### src/rtl/regfile_pkg.sv
// regfile_pkg: shared widths, requester indices and buffer state
// for the register-file write arbiter slice.
package regfile_pkg;

  localparam int ADDR_W   = 5;
  localparam int DATA_W   = 32;
  localparam int NUM_REGS = 32;

  localparam logic [4:0] ZERO_REG = 5'd0;

  localparam int REQ_ALU = 0;
  localparam int REQ_MEM = 1;

  typedef enum logic {
    BUF_EMPTY,
    BUF_FULL
  } buf_state_e;

endpackage

### src/rtl/regfile_write_arbiter_wb_hold_buffer.sv
// wb_hold_buffer: one-entry writeback holding buffer; accepts while empty
// or while being drained, and swallows writes aimed at the zero register.
module wb_hold_buffer
  import regfile_pkg::*;
#(
  parameter int ADDR_W = 5,
  parameter int DATA_W = 32
) (
  input  logic              clk,
  input  logic              rst_n,
  input  logic              in_valid,
  input  logic [ADDR_W-1:0] in_reg,
  input  logic [DATA_W-1:0] in_data,
  input  logic              grant,
  output logic              ready,
  output logic              load,
  output logic              full,
  output logic [ADDR_W-1:0] buf_reg,
  output logic [DATA_W-1:0] buf_data
);

  buf_state_e state;

  assign full  = (state == BUF_FULL);
  assign ready = !full || grant;
  assign load  = in_valid && ready
              && (in_reg != ADDR_W'(ZERO_REG));

  always_ff @(posedge clk or negedge rst_n) begin
    if (!rst_n) begin
      state    <= BUF_EMPTY;
      buf_reg  <= '0;
      buf_data <= '0;
    end else begin
      unique case (1'b1)
        load: begin
          state    <= BUF_FULL;
          buf_reg  <= in_reg;
          buf_data <= in_data;
        end
        grant && !load: state <= BUF_EMPTY;
        default: ;
      endcase
    end
  end

endmodule

### src/rtl/regfile_write_arbiter.sv
// regfile_write_arbiter: two writeback requesters share one regfile port.
// Define REGFILE_WRITE_BYPASS_EN to add fwd_valid_x/fwd_data_x forwarding.
module regfile_write_arbiter
  import regfile_pkg::*;
#(
  parameter int DATA_W     = 32,
  parameter int ADDR_W     = 5,
  parameter int NUM_REGS   = 32,
  parameter int FIXED_PRIO = 0
) (
  input  logic              clk,
  input  logic              rst_n,
  input  logic              req_valid_0,
  input  logic [ADDR_W-1:0] req_reg_0,
  input  logic [DATA_W-1:0] req_data_0,
  output logic              req_ready_0,
  input  logic              req_valid_1,
  input  logic [ADDR_W-1:0] req_reg_1,
  input  logic [DATA_W-1:0] req_data_1,
  output logic              req_ready_1,
  input  logic [ADDR_W-1:0] read_reg_1,
  input  logic [ADDR_W-1:0] read_reg_2,
`ifdef REGFILE_WRITE_BYPASS_EN
  output logic              fwd_valid_1,
  output logic [DATA_W-1:0] fwd_data_1,
  output logic              fwd_valid_2,
  output logic [DATA_W-1:0] fwd_data_2,
`endif
  output logic              read_stall,
  output logic              signal_reg_write,
  output logic [ADDR_W-1:0] write_reg,
  output logic [DATA_W-1:0] write_data
);

  logic [1:0]        full, load, gnt;
  logic [ADDR_W-1:0] breg  [2];
  logic [DATA_W-1:0] bdata [2];
  logic              rr_q, age_q;
  logic              pick0, same_dst;
  logic [NUM_REGS-1:0] pending;
  logic [1:0]        hit;

  wb_hold_buffer #(.ADDR_W(ADDR_W), .DATA_W(DATA_W)) u_buf_alu (
    .clk      (clk),
    .rst_n    (rst_n),
    .in_valid (req_valid_0),
    .in_reg   (req_reg_0),
    .in_data  (req_data_0),
    .grant    (gnt[REQ_ALU]),
    .ready    (req_ready_0),
    .load     (load[REQ_ALU]),
    .full     (full[REQ_ALU]),
    .buf_reg  (breg[REQ_ALU]),
    .buf_data (bdata[REQ_ALU])
  );

  wb_hold_buffer #(.ADDR_W(ADDR_W), .DATA_W(DATA_W)) u_buf_mem (
    .clk      (clk),
    .rst_n    (rst_n),
    .in_valid (req_valid_1),
    .in_reg   (req_reg_1),
    .in_data  (req_data_1),
    .grant    (gnt[REQ_MEM]),
    .ready    (req_ready_1),
    .load     (load[REQ_MEM]),
    .full     (full[REQ_MEM]),
    .buf_reg  (breg[REQ_MEM]),
    .buf_data (bdata[REQ_MEM])
  );

  assign same_dst = (breg[REQ_ALU] == breg[REQ_MEM]);
  assign pick0    = (FIXED_PRIO != 0) || !rr_q;

  // age_q = 1 means the MEM buffer holds the older entry
  always_comb begin
    gnt = 2'b00;
    unique case (1'b1)
      full == 2'b01: gnt = 2'b01;
      full == 2'b10: gnt = 2'b10;
      full == 2'b11 && same_dst:
        gnt = age_q ? 2'b10 : 2'b01;
      full == 2'b11 && !same_dst:
        gnt = pick0 ? 2'b01 : 2'b10;
      default: ;
    endcase
  end

  always_ff @(posedge clk or negedge rst_n) begin
    if (!rst_n) begin
      rr_q  <= 1'b0;
      age_q <= 1'b0;
    end else begin
      if (&full)
        rr_q <= gnt[REQ_ALU];
      if (&load)
        age_q <= 1'b0;
      else if (load[REQ_ALU] && full[REQ_MEM] && !gnt[REQ_MEM])
        age_q <= 1'b1;
      else if (load[REQ_MEM] && full[REQ_ALU] && !gnt[REQ_ALU])
        age_q <= 1'b0;
    end
  end

  always_ff @(posedge clk or negedge rst_n) begin
    if (!rst_n) begin
      signal_reg_write <= 1'b0;
      write_reg        <= '0;
      write_data       <= '0;
    end else begin
      signal_reg_write <= |gnt;
      if (gnt[REQ_ALU]) begin
        write_reg  <= breg[REQ_ALU];
        write_data <= bdata[REQ_ALU];
      end else if (gnt[REQ_MEM]) begin
        write_reg  <= breg[REQ_MEM];
        write_data <= bdata[REQ_MEM];
      end
    end
  end

  // per-register outstanding count: up to both buffers plus the write stage
  assign pending[0] = 1'b0;
  for (genvar r = 1; r < NUM_REGS; r++) begin : g_sb
    logic [1:0] cnt;
    logic       inc_a, inc_b, dec;
    assign inc_a = load[REQ_ALU] && (req_reg_0 == ADDR_W'(r));
    assign inc_b = load[REQ_MEM] && (req_reg_1 == ADDR_W'(r));
    assign dec   = signal_reg_write && (write_reg == ADDR_W'(r));
    always_ff @(posedge clk or negedge rst_n) begin
      if (!rst_n)
        cnt <= 2'd0;
      else
        cnt <= cnt + 2'(inc_a) + 2'(inc_b) - 2'(dec);
    end
    assign pending[r] = |cnt;
  end

  assign hit[0] = (read_reg_1 != '0) && pending[read_reg_1];
  assign hit[1] = (read_reg_2 != '0) && pending[read_reg_2];

`ifdef REGFILE_WRITE_BYPASS_EN
  logic [ADDR_W-1:0] src [2];
  logic [1:0]        fv;
  logic [DATA_W-1:0] fd [2];

  assign src[0] = read_reg_1;
  assign src[1] = read_reg_2;

  always_comb begin
    for (int s = 0; s < 2; s++) begin
      logic m0, m1, mw;
      m0    = full[REQ_ALU] && (breg[REQ_ALU] == src[s]);
      m1    = full[REQ_MEM] && (breg[REQ_MEM] == src[s]);
      mw    = signal_reg_write && (write_reg == src[s]);
      fv[s] = 1'b0;
      fd[s] = '0;
      if (src[s] != '0) begin
        if (m0 && m1) begin
          fv[s] = 1'b1;
          fd[s] = age_q ? bdata[REQ_ALU] : bdata[REQ_MEM];
        end else if (m0) begin
          fv[s] = 1'b1;
          fd[s] = bdata[REQ_ALU];
        end else if (m1) begin
          fv[s] = 1'b1;
          fd[s] = bdata[REQ_MEM];
        end else if (mw) begin
          fv[s] = 1'b1;
          fd[s] = write_data;
        end
      end
    end
  end

  assign fwd_valid_1 = fv[0];
  assign fwd_data_1  = fd[0];
  assign fwd_valid_2 = fv[1];
  assign fwd_data_2  = fd[1];
  assign read_stall  = (hit[0] && !fv[0]) || (hit[1] && !fv[1]);
`else
  assign read_stall  = hit[0] || hit[1];
`endif

endmodule
### config.mk
export PLATFORM = ihp-sg13g2
export DESIGN_NAME = regfile_write_arbiter
export DESIGN_NICKNAME = d
export VERILOG_FILES = /design/src/rtl/regfile_pkg.sv /design/src/rtl/regfile_write_arbiter_wb_hold_buffer.sv /design/src/rtl/regfile_write_arbiter.sv
export SDC_FILE = /design/constraint.sdc
export NUM_CORES = 1
export LEC_CHECK = 0
export BUFFER_PORTS_ARGS = -buffer_cell sg13g2_buf_2
export CAP_MARGIN = 25
export CORE_AREA = 25 25 216 219
export CTS_CLUSTER_SIZE = 5
export DETAILED_ROUTE_END_ITERATION = 7
export DIE_AREA = 0 0 241 244
export PLACE_DENSITY = 0.83
export SYNTH_ARGS = -nofsm -noshare
export SYNTH_HDL_FRONTEND = slang
export SYNTH_SLANG_ARGS = --single-unit
### constraint.sdc
create_clock -name clk -period 2.2 [get_ports clk]
set_input_delay 0.66 -clock clk [delete_from_list [all_inputs] [get_ports clk]]
set_output_delay 0.66 -clock clk [all_outputs]
set_load 0.02 [all_outputs]
Yosys cells after proc, flatten, opt, wreduce, memory -nomap -nowiden
Index checks and enable logic that the tools add are counted.
- register bits: 178
- output and inout port bits: 41
- word-level logic and storage cells: 409
- add/subtract/negate cells: 93
- $lt $le $gt $ge: 2
- equal/unequal tests: 97
- multiplexer cells: 16
- reduce and logical (&&, ||, !) cells: 159
- operator list (kind ; count):
    == test 5 bit (second input constant) ; 48
    adder 2 x 1 -> 2 bit ; 62
    == test 5 x 4 -> 1 bit (second input constant) ; 24
    logical AND 1 bit ; 107
    two-way mux 32 bit ; 2
    OR reduction 2 bit ; 32
    subtractor 2 x 1 -> 2 bit ; 31
    == test 5 x 3 -> 1 bit (second input constant) ; 12
    == test 5 x 2 -> 1 bit (second input constant) ; 6
    nonzero test 5 bit ; 4
    == test 5 x 1 -> 1 bit (second input constant) ; 3
    < comparator 5 x 6 -> 1 bit (second input constant) ; 2
    binary-select mux 1 bit (select 5 bit) ; 2
    two-way mux 5 bit ; 2
    one-hot mux 2 bit (4 select lines) ; 1
    logical NOT 1 bit ; 7
    nonzero test 2 bit ; 3
    == test 5 bit ; 1
    two-way mux 1 bit ; 5
    == test 2 bit (second input constant) ; 2
    two-way mux 2 bit ; 2
    one-hot mux 1 bit (2 select lines) ; 2
    AND reduction 2 bit ; 2
    logical OR 1 bit ; 3
    other kinds (2) ; 2

Logic depth before layout (Yosys ltp)
Gate-level depths: netlist of run 1.
- depth in word-level cells: 12
- mapped depth: 12
- gate-level depth less buffers: 7

Cells and area by module
A second synthesis of run 1 with hierarchy kept.
- cell total of the unflattened synthesis: 1105
- area total of the unflattened synthesis: 19354.4 µm²
- modules (own cells, without submodules) (module ; instances ; cells each ; area each (µm²) ; sequential area each (µm²)):
    regfile_write_arbiter ; 1 ; 911 ; 13943.9 ; 4996.9
    wb_hold_buffer ; 2 ; 97 ; 2705.3 ; 1861.6

Worst setup path before layout of run 1
No wires, ideal clock.
- path type: input to output
- start: input read_reg_1[0]
- end: output read_stall
- arrival time: 1.603 ns
- data required time: 1.540 ns
- path slack: -0.063 ns
- stages on the path: 7
- cell sequence: buf_1 -> buf_1 -> a21oi_1 -> a221oi_1 -> a21oi_1 -> mux4_1 -> or2_1
- word-level cells in the longest chain between the ends: 4
- elaborated cells on any way between the ends: 5
- classes of those cells: mux: 2; reduce/logical: 3
- ends and longest elaborated chain (element ; RTL line ; source):
    start: declaration ; regfile_write_arbiter.sv:21 ; input logic [ADDR_W-1:0] read_reg_1,
    binary-select mux 1 bit (select 5 bit) ; regfile_write_arbiter.sv:138 ; assign hit[0] = (read_reg_1 != '0) && pending[read_reg_1];
    two-way mux 1 bit (not written as such) ; regfile_write_arbiter.sv:138 ;
    logical AND 1 bit * ; regfile_write_arbiter.sv:138 ;
    logical OR 1 bit * ; regfile_write_arbiter.sv:181 ; assign read_stall = hit[0] || hit[1];
    end: declaration ; regfile_write_arbiter.sv:29 ; output logic read_stall,
Every way passes the cells marked *; elsewhere a longest branch is shown, timed or not. The select of a mux whose other input is x is not followed.

Worst setup path after layout of run 1
Ends and elaborated chain as after synthesis.

==> results of run 1 <==
## per-layer routing
| layer | share of wire (%) | vias up |
|---|---|---|
| Metal4 | 7.1 | 7 |
| Metal1 | - | 4509 |
| Metal5 | 0.12 | - |
| Metal3 | 43 | 430 |
| Metal2 | 50 | 4234 |
## Yosys cell counts
cell type  instances
dfrbpq_1         178
o21ai_1          130
nor2_1            81
nor3_1            78
xnor2_1           75
mux2_1            73
nand3_1           67
buf_1             60
inv_1             54
xor2_1            54
a22oi_1           38
nand2_1           34
a21oi_1           31
nor4_2            29
or3_1             28
buf_2             14
buf_8             11
mux4_1            10
nor2b_1           10
or2_1             10
and2_1             8
nand4_1            8
buf_4              7
nand2b_1           7
or4_1              5
and4_1             4
nor4_1             3
a21oi_2            2
a221oi_1           2
and3_1             2
buf_16             2
nor2_2             2
nor3_2             2
a21o_1             1
nand2_2            1
nand3b_1           1
## path summary, 6_finish.rpt
check / endpoint / slack [ns] / cells after the start
hold reg to reg: g_sb[1].cnt[1] / 0.27 / 1
hold / removal: g_sb[1].cnt[1] / 0.27 / 1
min in group asynchronous: u_buf_alu.buf_reg[1] / 0.65 / 2
max in group asynchronous: write_data[29] / 1.02 / 4
setup reg to reg: g_sb[8].cnt[1] / 0.31 / 12
setup / recovery: read_stall / -0.03 / 8
## layout make-up
| class | instances | area (sq um) | area share, % |
|---|---|---|---|
| timing repair buffer | 257 | 2390 | 10.6 |
| inverter | 54 | 294 | 1.31 |
| sequential | 178 | 8720 | 38.8 |
| clock buffer | 49 | 1500 | 6.69 |
| clock inverter | 14 | 76.2 | 0.339 |
| multi-input combinational | 796 | 9520 | 42.3 |
## worst reg2reg max path, stage by stage, from the launching register on
cell	delay, ns
dfrbpq_1	0.21
xnor2_1	0.19
and2_1	0.18
a21oi_2	0.08
buf_1	0.10
buf_2	0.14
buf_1	0.17
buf_1	0.19
buf_1	0.12
nor3_1	0.12
o21ai_1	0.09
nand3_1	0.07
xor2_1	0.11
## stage by stage
step	utilization [%]	TNS, ns	cells	hold WS (ns)
after floorplan	-	0	1122	0.254
after global placement	56.8	-0.0569	1273	0.264
after detailed placement	56.8	-0.130	1273	0.269
after CTS	62.2	-0.0264	1340	0.276
after global routing	62.5	-0.0616	1348	0.285
final	62.5	-0.0337	1348	0.272
## placed cells by master (no fill, tap or decap), types with 10 or more instances in the layout
master,count
a22oi_1,38
or2_1,10
nor3_2,21
xor2_1,54
xnor2_1,75
buf_1,103
mux4_1,10
buf_8,39
nor2_1,71
or3_1,28
nor3_1,59
nand3_1,67
buf_16,20
mux2_1,73
buf_2,142
nor2_2,12
nor2b_1,10
nand2_1,34
a21oi_1,29
o21ai_1,130
inv_1,68
nor4_2,29
dfrbpq_1,178
## power by group through the flow
| stage | Clock [mW] | Sequential [mW] | Combinational (mW) |
|---|---|---|---|
| after floorplan | 0 | 6.86 | 2.55 |
| after global placement | 0 | 6.97 | 3.41 |
| after detailed placement | 0 | 7.00 | 3.52 |
| after CTS | 3.26 | 7.02 | 3.63 |
| after global routing | 3.41 | 7.16 | 4.01 |
| final | 3.26 | 7.05 | 3.70 |
## timing repair
action                                 4_1_cts  5_1_grt
endpoints found under the hold margin        0        0
setup endpoints to repair                    1        3
cloned                                       0        0
resized for setup                           40       10
pin swaps                                    4        4
setup buffers                                4        8
## cells by family (layout without fill, tap and decap cells)
group                  after synthesis  count (layout)
multiplexers                        83              83
buffers and inverters              148             374
XOR/XNOR                           129             129
AO/OA/AOI/OAI                      204             204
AND/OR/NAND/NOR                    380             380
flip-flops                         178             178
==> impl_metrics.tcl, run 1 <==
set metrics [dict create \
    yosysTopAreaCellShare_pct 45.0 \
    r2r_start "u_buf_mem.buf_reg[0]" \
    pwr-share-comb_pct 26.4 \
    yosysSeqAreaShare_pct 45.0 \
    arrival_ns 1.57 \
    drv_fanout 1 \
    top_register "g_sb.cnt" \
    synthXorXnorAreaFrac_pct 9.67 \
    cts-root-buf "buf_8" \
    synth_area_sq_mm 0.0194 \
    synth_compound_area_share_pct 10.0 \
    setup_viol 1 \
    io_pins 129 \
    cp_num_buf_inv 3 \
    crit_slowest_cell "mux4_1" \
    synth.area.top_cells "dfrbpq_1, mux2_1, o21ai_1, xnor2_1, xor2_1" \
    violations "max-fanout violations, negative setup slack" \
    grt_use_metal4_pct 0.786 \
    syn_area_per_cell_sq_um 17.3 \
    synthToLayoutAreaGrowth_pct 16.2 \
    fp.dieH_um 244 \
    grt_max_degree 17 \
    fp.dieW_um 241 \
    finalHoldViolations 0 \
    switching_share_pct 28.4 \
    dpl-instance-area_sq_mm 0.0205 \
    grt_util_metal3_pct 14.4 \
    dp_slack_ns -0.130 \
    grt_busiest_layer "Metal2" \
    hold_buffers 0 \
    dr_wl_metal4_mm 2.99 \
    cts_tree "done" \
    clock_latency_ns 0.38 \
    place.gp.congestion 0.564 \
    finalMaxSlewViolations 0 \
    peakVddDrop_v 0.00980 \
    crit_family "multiplexers" \
    largest_reg_flops 62 \
    max_cap_violations 0 \
    status "finished with violations" \
    hold_class "reg2reg" \
    fmax_mhz 448 \
    grt_setup_unrepaired "true" \
    power_leakage_nw 1030 \
    antennaDiodeCount 0 \
    clkPwrFrac_pct 23.3 \
    power_density_mw_per_mm2 622 \
    cts.clk_slew.worst_paths_ns 0.03 \
    core_area_sq_mm 0.0360 \
    wl_metal3_mm 18.2 \
    h-tree-depth 5 \
    synth_cell_type_count 36 \
    worstHoldStart "g_sb[1].cnt[1]" \
    grt_pass1_wl_mm 64.0 \
    cp.required_ns 1.54 \
    ys_seq_elements 178 \
    yosysWarningCount 1 \
    synth_comb_area_leader "simple AND/OR/NAND/NOR gates" \
    total_power_mw 14.0 \
    routed_wl_mm 42.4 \
    p_seq_share_pct 50.3 \
    synth_top_cell_by_area "dfrbpq_1" \
    syn-num-nets 1210 \
    p_int_mw 10.0 \
    final_nets 1424 \
    cpPeakStageDelay_ns 0.21 \
    synth_cells 1122 \
    crit_start "read_reg_1[0]" \
    grt_pass1_vias 9021 \
    finClkSkew_ns 0.0174 \
    dp_hpwl_mm 32.4 \
    critPathLaunchType "input pin" \
    initial_core_util_pct 53.8 \
    drt_iter0_markers 730 \
    final_cell_area_sq_mm 0.0225 \
    grt_util_metal2_pct 23.6 \
    die_area_sq_mm 0.0588 \
    finalCritPeriodShare_pct 102 \
    drcViolationCount 0 \
    vias 9180 \
    ant_nets 0 \
    end_kind "output pin" \
    std_cell_rows 50 \
    path_max_fanout 6 \
    nWellTaps 0 \
    cts-buffers-inserted 49 \
    first_pass_iters 5 \
    crit_chain "buf_16, buf_16, nor3_2, a21oi_1, mux4_1, mux4_1, or2_1, buf_8" \
    fillers 1692 \
    finalCriticalPeriod_ns 2.23 \
    synth_mux_area_share_pct 8.81 \
    layout-drive-gt1-share_pct 20.0 \
    cts.sinks 178 \
    antenna_found_initial 0 \
    wl_metal2_mm 21.1 \
    grt.total_usage_pct 9.43 \
    io_buffer_count 128 \
    avgRoutedWirePerCell_um 31.5 \
    max_slew.worst_pin.slew_ns 0.558 \
    setup_slack_ns -0.0337 \
    worstSetupPathType "in2out" \
    viasPerCell 6.81 \
    power_switching_mw 3.97 \
    max-slew-margin-rel_pct 77.7 \
    synthSimpleGateAreaFrac_pct 19.7 \
    cts_buffer_depth 3 \
    gr-total-overflow 0 \
]
Note: power is estimated with default switching activity, not from simulation.
==> run 2, diff against run 1 <==
- CELL_PAD_IN_SITES_DETAIL_PLACEMENT: unset -> 2
- CELL_PAD_IN_SITES_GLOBAL_PLACEMENT: unset -> 2
- CORE_AREA: 25 25 216 219 -> 25 25 255 258
- DIE_AREA: 0 0 241 244 -> 0 0 280 283
- PLACE_DENSITY: 0.83 -> 0.84
==> run 2 against run 1 <==
  * The flow still finishes with violations (max-fanout violations, negative setup slack)
  * Design area rose by 0.58%
  * Clock skew fell by 0.0020 ns
  * Critical path depth rose by 1
  * Sequential power barely moved
  * Count of clock-buffer cells in the layout did not move
  * Combinational power rose by 5%
  * Sequential share of layout area fell by 0.22 points
  * Largest cell class unchanged
  * Clock power rose by 2%
  * Critical endpoint unchanged
==> impl_metrics.tcl, run 2 (synthesis results as in run 1) <==
set metrics [dict create \
    synthToLayoutAreaGrowth_pct 16.9 \
    drcViolationCount 0 \
    power_density_mw_per_mm2 631 \
    std_cell_rows 61 \
    grt_util_metal2_pct 21.0 \
    finalMaxSlewViolations 0 \
    die_area_sq_mm 0.0792 \
    r2r_slack_ns 0.27 \
    final_nets 1444 \
    fp.dieW_um 280 \
    arrival_ns 1.61 \
    fmax_mhz 440 \
    top_register "g_sb.cnt" \
    place.gp.congestion 0.524 \
    tns_ns -0.0736 \
    core_area_sq_mm 0.0529 \
    largest_reg_flops 62 \
    final_common_cell "dfrbpq_1" \
    max_slew.worst_pin.slew_ns 0.490 \
    vias 9222 \
    avgRoutedWirePerCell_um 38.0 \
    finClkSkew_ns 0.0154 \
    worstSetupPathType "in2out" \
    first_pass_iters 4 \
    initial_core_util_pct 36.6 \
    cts-root-buf "buf_8" \
    status "finished with violations" \
    crit_start "read_reg_1[0]" \
    crit_chain "buf_16, buf_16, buf_16, nor3_2, a21oi_2, mux4_1, mux4_1, or2_1, buf_8" \
    setup_viol 1 \
    finalCriticalPeriod_ns 2.27 \
    io_buffer_count 128 \
    dpl-instance-area_sq_mm 0.0207 \
    antenna_found_initial 0 \
    critPathLaunchType "input pin" \
    cts.clk_slew.worst_paths_ns 0.03 \
    r2r_start "u_buf_alu.buf_reg[4]" \
    drt_iter0_markers 399 \
    viasPerCell 6.74 \
    dp_hpwl_mm 39.7 \
    h-tree-depth 5 \
    hold_class "reg2reg" \
    crit_end "read_stall" \
    grt_max_degree 17 \
    drv_fanout 1 \
    final_util_pct 42.8 \
    hold_buffers 0 \
    final_cell_area_sq_mm 0.0226 \
    cts_buffer_depth 3 \
    peakVddDrop_v 0.0162 \
    cts_tree "done" \
    cts.sinks 178 \
    worstRegToRegCells 9 \
    layout-drive-gt1-share_pct 19.7 \
    grt_pass1_vias 10100 \
    path_max_fanout 8 \
    fp.dieH_um 283 \
    finalCritPeriodShare_pct 103 \
    cpPeakStageDelay_ns 0.20 \
    power_leakage_nw 2020 \
    r2r-end "g_sb[10].cnt[1]" \
    grt_setup_unrepaired "true" \
    clock_latency_ns 0.38 \
    cts-buffers-inserted 49 \
    layout_common_cells "dfrbpq_1, buf_2, o21ai_1" \
    finalHoldViolations 0 \
    io_pins 129 \
    violations "max-fanout violations, negative setup slack" \
    grt_busiest_layer "Metal2" \
    total_power_mw 14.3 \
    grt.total_usage_pct 8.60 \
    routed_wl_mm 52.0 \
    grt_pass1_wl_mm 78.1 \
    grt_use_metal4_pct 0.342 \
    max-slew-margin-rel_pct 80.5 \
    end_kind "output pin" \
    worst_path_most_repeated_cell "buf_16" \
    crit_slowest_cell "mux4_1" \
    nWellTaps 0 \
    setup_slack_ns -0.0736 \
    antennaDiodeCount 0 \
    grt_util_metal3_pct 13.7 \
    cp.required_ns 1.54 \
    gr-total-overflow 0 \
    max_cap_violations 0 \
    ant_nets 0 \
]
## run 2: cell types whose count changed in the layout (fill, tap and decap cells not counted), sizes merged
cell  previous run  this run
buf            306       326
## run 2: repair_timing
item                                    in CTS  in global routing
gates resized for setup                     24                 12
setup buffers                                4                  7
endpoints found under the setup margin       2                  3
pin swaps                                    5                  9
## run 2: power breakdown
group	total (mW)	switching (mW)	internal, mW
clock network	3.33	1.15	2.18
logic	3.87	2.22	1.65
registers	7.08	0.864	6.22
## run 2: layout make-up
| type | instances | area [sq um] |
|---|---|---|
| Fill cell | 3386 | 30300 |
| Inverter | 54 | 294 |
| Multi-Input combinational cell | 796 | 9430 |
| Sequential cell | 178 | 8720 |
| Timing Repair Buffer | 277 | 2600 |
| Clock inverter | 14 | 76.2 |
| Clock buffer | 49 | 1500 |
## run 2: worst max-delay path, delay by kind of cell
| kind | cells | cell delay [ns] |
|---|---|---|
| simple gates | 2 | 0.22 |
| mux | 2 | 0.39 |
| compound gates | 1 | 0.05 |
| buf+inv | 4 | 0.28 |
## run 2: routing by layer
metal,vias up,wire length (um)
Metal1,4555,-
Metal2,4503,27500
Metal3,164,23100
Metal4,0,1450
Metal5,-,0
## run 2: per-stage QoR
step                std cells  hold WS, ns  setup slack [ns]
finish                   1368        0.274           -0.0736
global route             1368        0.291            -0.113
CTS                      1361        0.278           -0.0843
detailed placement       1294        0.268            -0.269
global placement         1293        0.264           -0.0644
floorplan                1122        0.254           0.00357
## run 2: worst min path at each step
stage | to | depth (start not counted) | slack [ns] | startpoint
floorplan | g_sb[1].cnt[1] | 1 | 0.25 | g_sb[1].cnt[1]
CTS | g_sb[13].cnt[1] | 1 | 0.28 | g_sb[13].cnt[1]
global route | g_sb[11].cnt[1] | 1 | 0.29 | g_sb[11].cnt[1]
finish | g_sb[2].cnt[1] | 1 | 0.27 | g_sb[2].cnt[1]
detailed placement | g_sb[21].cnt[1] | 1 | 0.27 | g_sb[21].cnt[1]
global placement | g_sb[1].cnt[1] | 1 | 0.26 | g_sb[1].cnt[1]
==> run 3, diff against run 2 <==
- PLACE_DENSITY: 0.84 -> 0.83
- SYNTH_HIERARCHICAL: unset -> 1
==> run 3 against run 2 <==
  * Critical endpoint is now g_sb[29].cnt[1]
  * Die area did not move
  * Clock power about the same
  * Maximum frequency down 7.9%
  * Setup slack worse by 0.19 ns
  * Final cell count is 6.9% higher
  * Clock skew rose by 0.0018 ns
  * The run still ends with max-fanout violations, negative setup slack unresolved
  * Via count is 7.8% higher
  * First-iteration DRC count increased by 70%
  * Largest power group unchanged
==> impl_metrics.tcl, run 3 <==
set metrics [dict create \
    layout-drive-gt1-share_pct 26.5 \
    largest_reg_flops 62 \
    layout_common_cells "buf_2, dfrbpq_1, buf_1" \
    end_kind "flip-flop" \
    finalHoldViolations 0 \
    h-tree-depth 5 \
    final_nets 1538 \
    arrival_ns 2.71 \
    grt.total_usage_pct 8.73 \
    avgRoutedWirePerCell_um 39.9 \
    ys_seq_elements 178 \
    drcViolationCount 0 \
    peakVddDrop_v 0.0167 \
    dp_slack_ns -0.131 \
    cts.clk_slew.worst_paths_ns 0.03 \
    r2r_slack_ns -0.27 \
    vias 9940 \
    antennaDiodeCount 0 \
    fmax_mhz 405 \
    gr-total-overflow 0 \
    cts-root-buf "buf_8" \
    ant_nets 0 \
    worstRegToRegCells 16 \
    ys_top_cells_by_count "dfrbpq_1, mux2_1, xnor2_1" \
    hold_class "reg2reg" \
    cts-buffers-inserted 49 \
    max_slew.worst_pin.slew_ns 0.645 \
    fp.dieH_um 283 \
    cts_tree "done" \
    finalCritPeriodShare_pct 112 \
    yosysMostFrequentCell "dfrbpq_1" \
    critPathLaunchType "flip-flop" \
    ys.flop_type "dfrbpq_1" \
    wl_metal3_mm 22.9 \
    path_max_fanout 5 \
    routed_wl_mm 58.3 \
    core_area_sq_mm 0.0529 \
    setup_slack_ns -0.269 \
    syn-num-nets 1193 \
    viasPerCell 6.80 \
    cts.sinks 178 \
    worstSetupPathType "reg2reg" \
    place.gp.congestion 0.529 \
    finalMaxSlewViolations 0 \
    finalCriticalPeriod_ns 2.47 \
    synth.area.top_cells "dfrbpq_1, mux2_1, xnor2_1, o21ai_1, nor3_1" \
    drt_iter0_markers 680 \
    io_pins 129 \
    tns_ns -8.70 \
    power_leakage_nw 1950 \
    dr_wl_metal4_mm 2.49 \
    min_path_cells 1 \
    yosysSeqAreaShare_pct 45.1 \
    violations "max-fanout violations, negative setup slack" \
    r2r-end "g_sb[29].cnt[1]" \
    max_cap_violations 0 \
    io_buffer_count 128 \
    first_pass_iters 4 \
    die_area_sq_mm 0.0792 \
    final_common_cell "buf_2" \
    top_register "g_sb.cnt" \
    std_cell_rows 61 \
    clock_latency_ns 0.38 \
    cp.required_ns 2.44 \
    grt_pass1_vias 10200 \
    r2r_start "u_buf_mem/buf_reg[0]" \
    setup_viol 64 \
    yosysTopAreaCellShare_pct 45.1 \
    antenna_found_initial 0 \
    finClkSkew_ns 0.0172 \
    synth_area_sq_mm 0.0194 \
    whs_ns 0.279 \
    synthToLayoutAreaGrowth_pct 24.2 \
    initial_core_util_pct 36.6 \
    grt_setup_unrepaired "true" \
    drv_fanout 1 \
    nWellTaps 0 \
    total_power_mw 16.1 \
    max-slew-margin-rel_pct 74.3 \
    worstHoldStart "g_sb[3].cnt[1]" \
    power_density_mw_per_mm2 669 \
    status "finished with violations" \
    grt_pass1_wl_mm 79.7 \
    synth_cell_type_count 38 \
    synth_cells 1105 \
    syn_area_per_cell_sq_um 17.5 \
    finalNonFillerCells 1462 \
    dp_hpwl_mm 39.7 \
    holdPathEnd "g_sb[3].cnt[1]" \
    wl_metal2_mm 32.8 \
    cts_buffer_depth 3 \
    yosysWarningCount 5 \
    fp.dieW_um 280 \
    synth_top_cell_by_area "dfrbpq_1" \
    grt_max_degree 17 \
    dp_cells 1312 \
]
run 3: cell count changes in the layout (fill, tap and decap cells not counted), sizes merged, moves of 21 or more:
cell	before	now
a21oi	33	9
a221oi	2	31
and2	8	53
buf	326	414
mux2	73	106
nand2b	7	36
nand3	67	42
nor3	80	59
o21ai	130	80
or3	28	2
xor2	54	30
run 3: metrics by stage:
step	util, %	instance area, sq um
after floorplan	-	19700
after global placement	39.9	21100
after detailed placement	39.9	21100
after CTS	44.1	23300
after global routing	45.5	24000
final	45.5	24000
run 3: how the worst max path moves through the flow:
stage	startpoint	to	slack (ns)	cells after the start
global route	u_buf_mem/buf_reg[2]	g_sb[29].cnt[1]	-0.44	16
finish	u_buf_mem/buf_reg[0]	g_sb[29].cnt[1]	-0.27	16
detailed placement	u_buf_alu/buf_reg[1]	g_sb[21].cnt[1]	-0.13	16
floorplan	u_buf_alu/buf_reg[0]	g_sb[13].cnt[1]	-0.19	21
CTS	u_buf_mem/buf_reg[0]	req_ready_1	-0.12	9
global placement	read_reg_2[2]	read_stall	0.003	8
run 3: layout make-up:
class                      instances  area, sq um
fill                            3323        28900
inverter                          68          405
multi-input combinational        788         9820
clock buffer                      49         1500
timing repair buffer             365         3510
sequential                       178         8730
clock inverter                    14         76.2
run 3: cell families after synthesis:
group / share of synthesized area [%]
DFF: 45.1
AOI/OAI and AO/OA: 9.70
and+or+nand+nor: 17.8
xor gates and xnor gates: 8.85
muxes: 11.9
buffers and inverters: 6.63
run 3: repair_timing:
item	in CTS	in global routing
endpoints found under the setup margin	75	92
setup buffers	42	47
hold buffers	0	0
gates resized for setup	57	83
pin swaps	29	59
hold endpoints to repair	0	0
run 3: power by group:
| group | internal [mW] | total (mW) | switching, mW |
|---|---|---|---|
| logic | 2.42 | 5.18 | 2.76 |
| clock network | 2.18 | 3.36 | 1.18 |
| registers | 6.63 | 7.55 | 0.924 |
| total | 11.2 | 16.1 | 4.86 |
run 3: critical path: stages (launching register included):
cell	delay, ns
dfrbpq_2	0.19
xor2_1	0.11
nor3_2	0.12
nand3_1	0.15
mux2_1	0.20
o21ai_1	0.08
inv_1	0.09
inv_2	0.05
a221oi_1	0.19
buf_2	0.15
buf_1	0.08
nand4_1	0.12
buf_4	0.15
o21ai_1	0.23
a21o_1	0.20
a221oi_1	0.11
xnor2_1	0.13
run 3: metal layers:
metal | share of wire [%] | track usage (%)
Metal2 | 56 | 22.7
Metal3 | 39 | 12.9
Metal4 | 4.3 | 0.300
Metal5 | 0.12 | 0
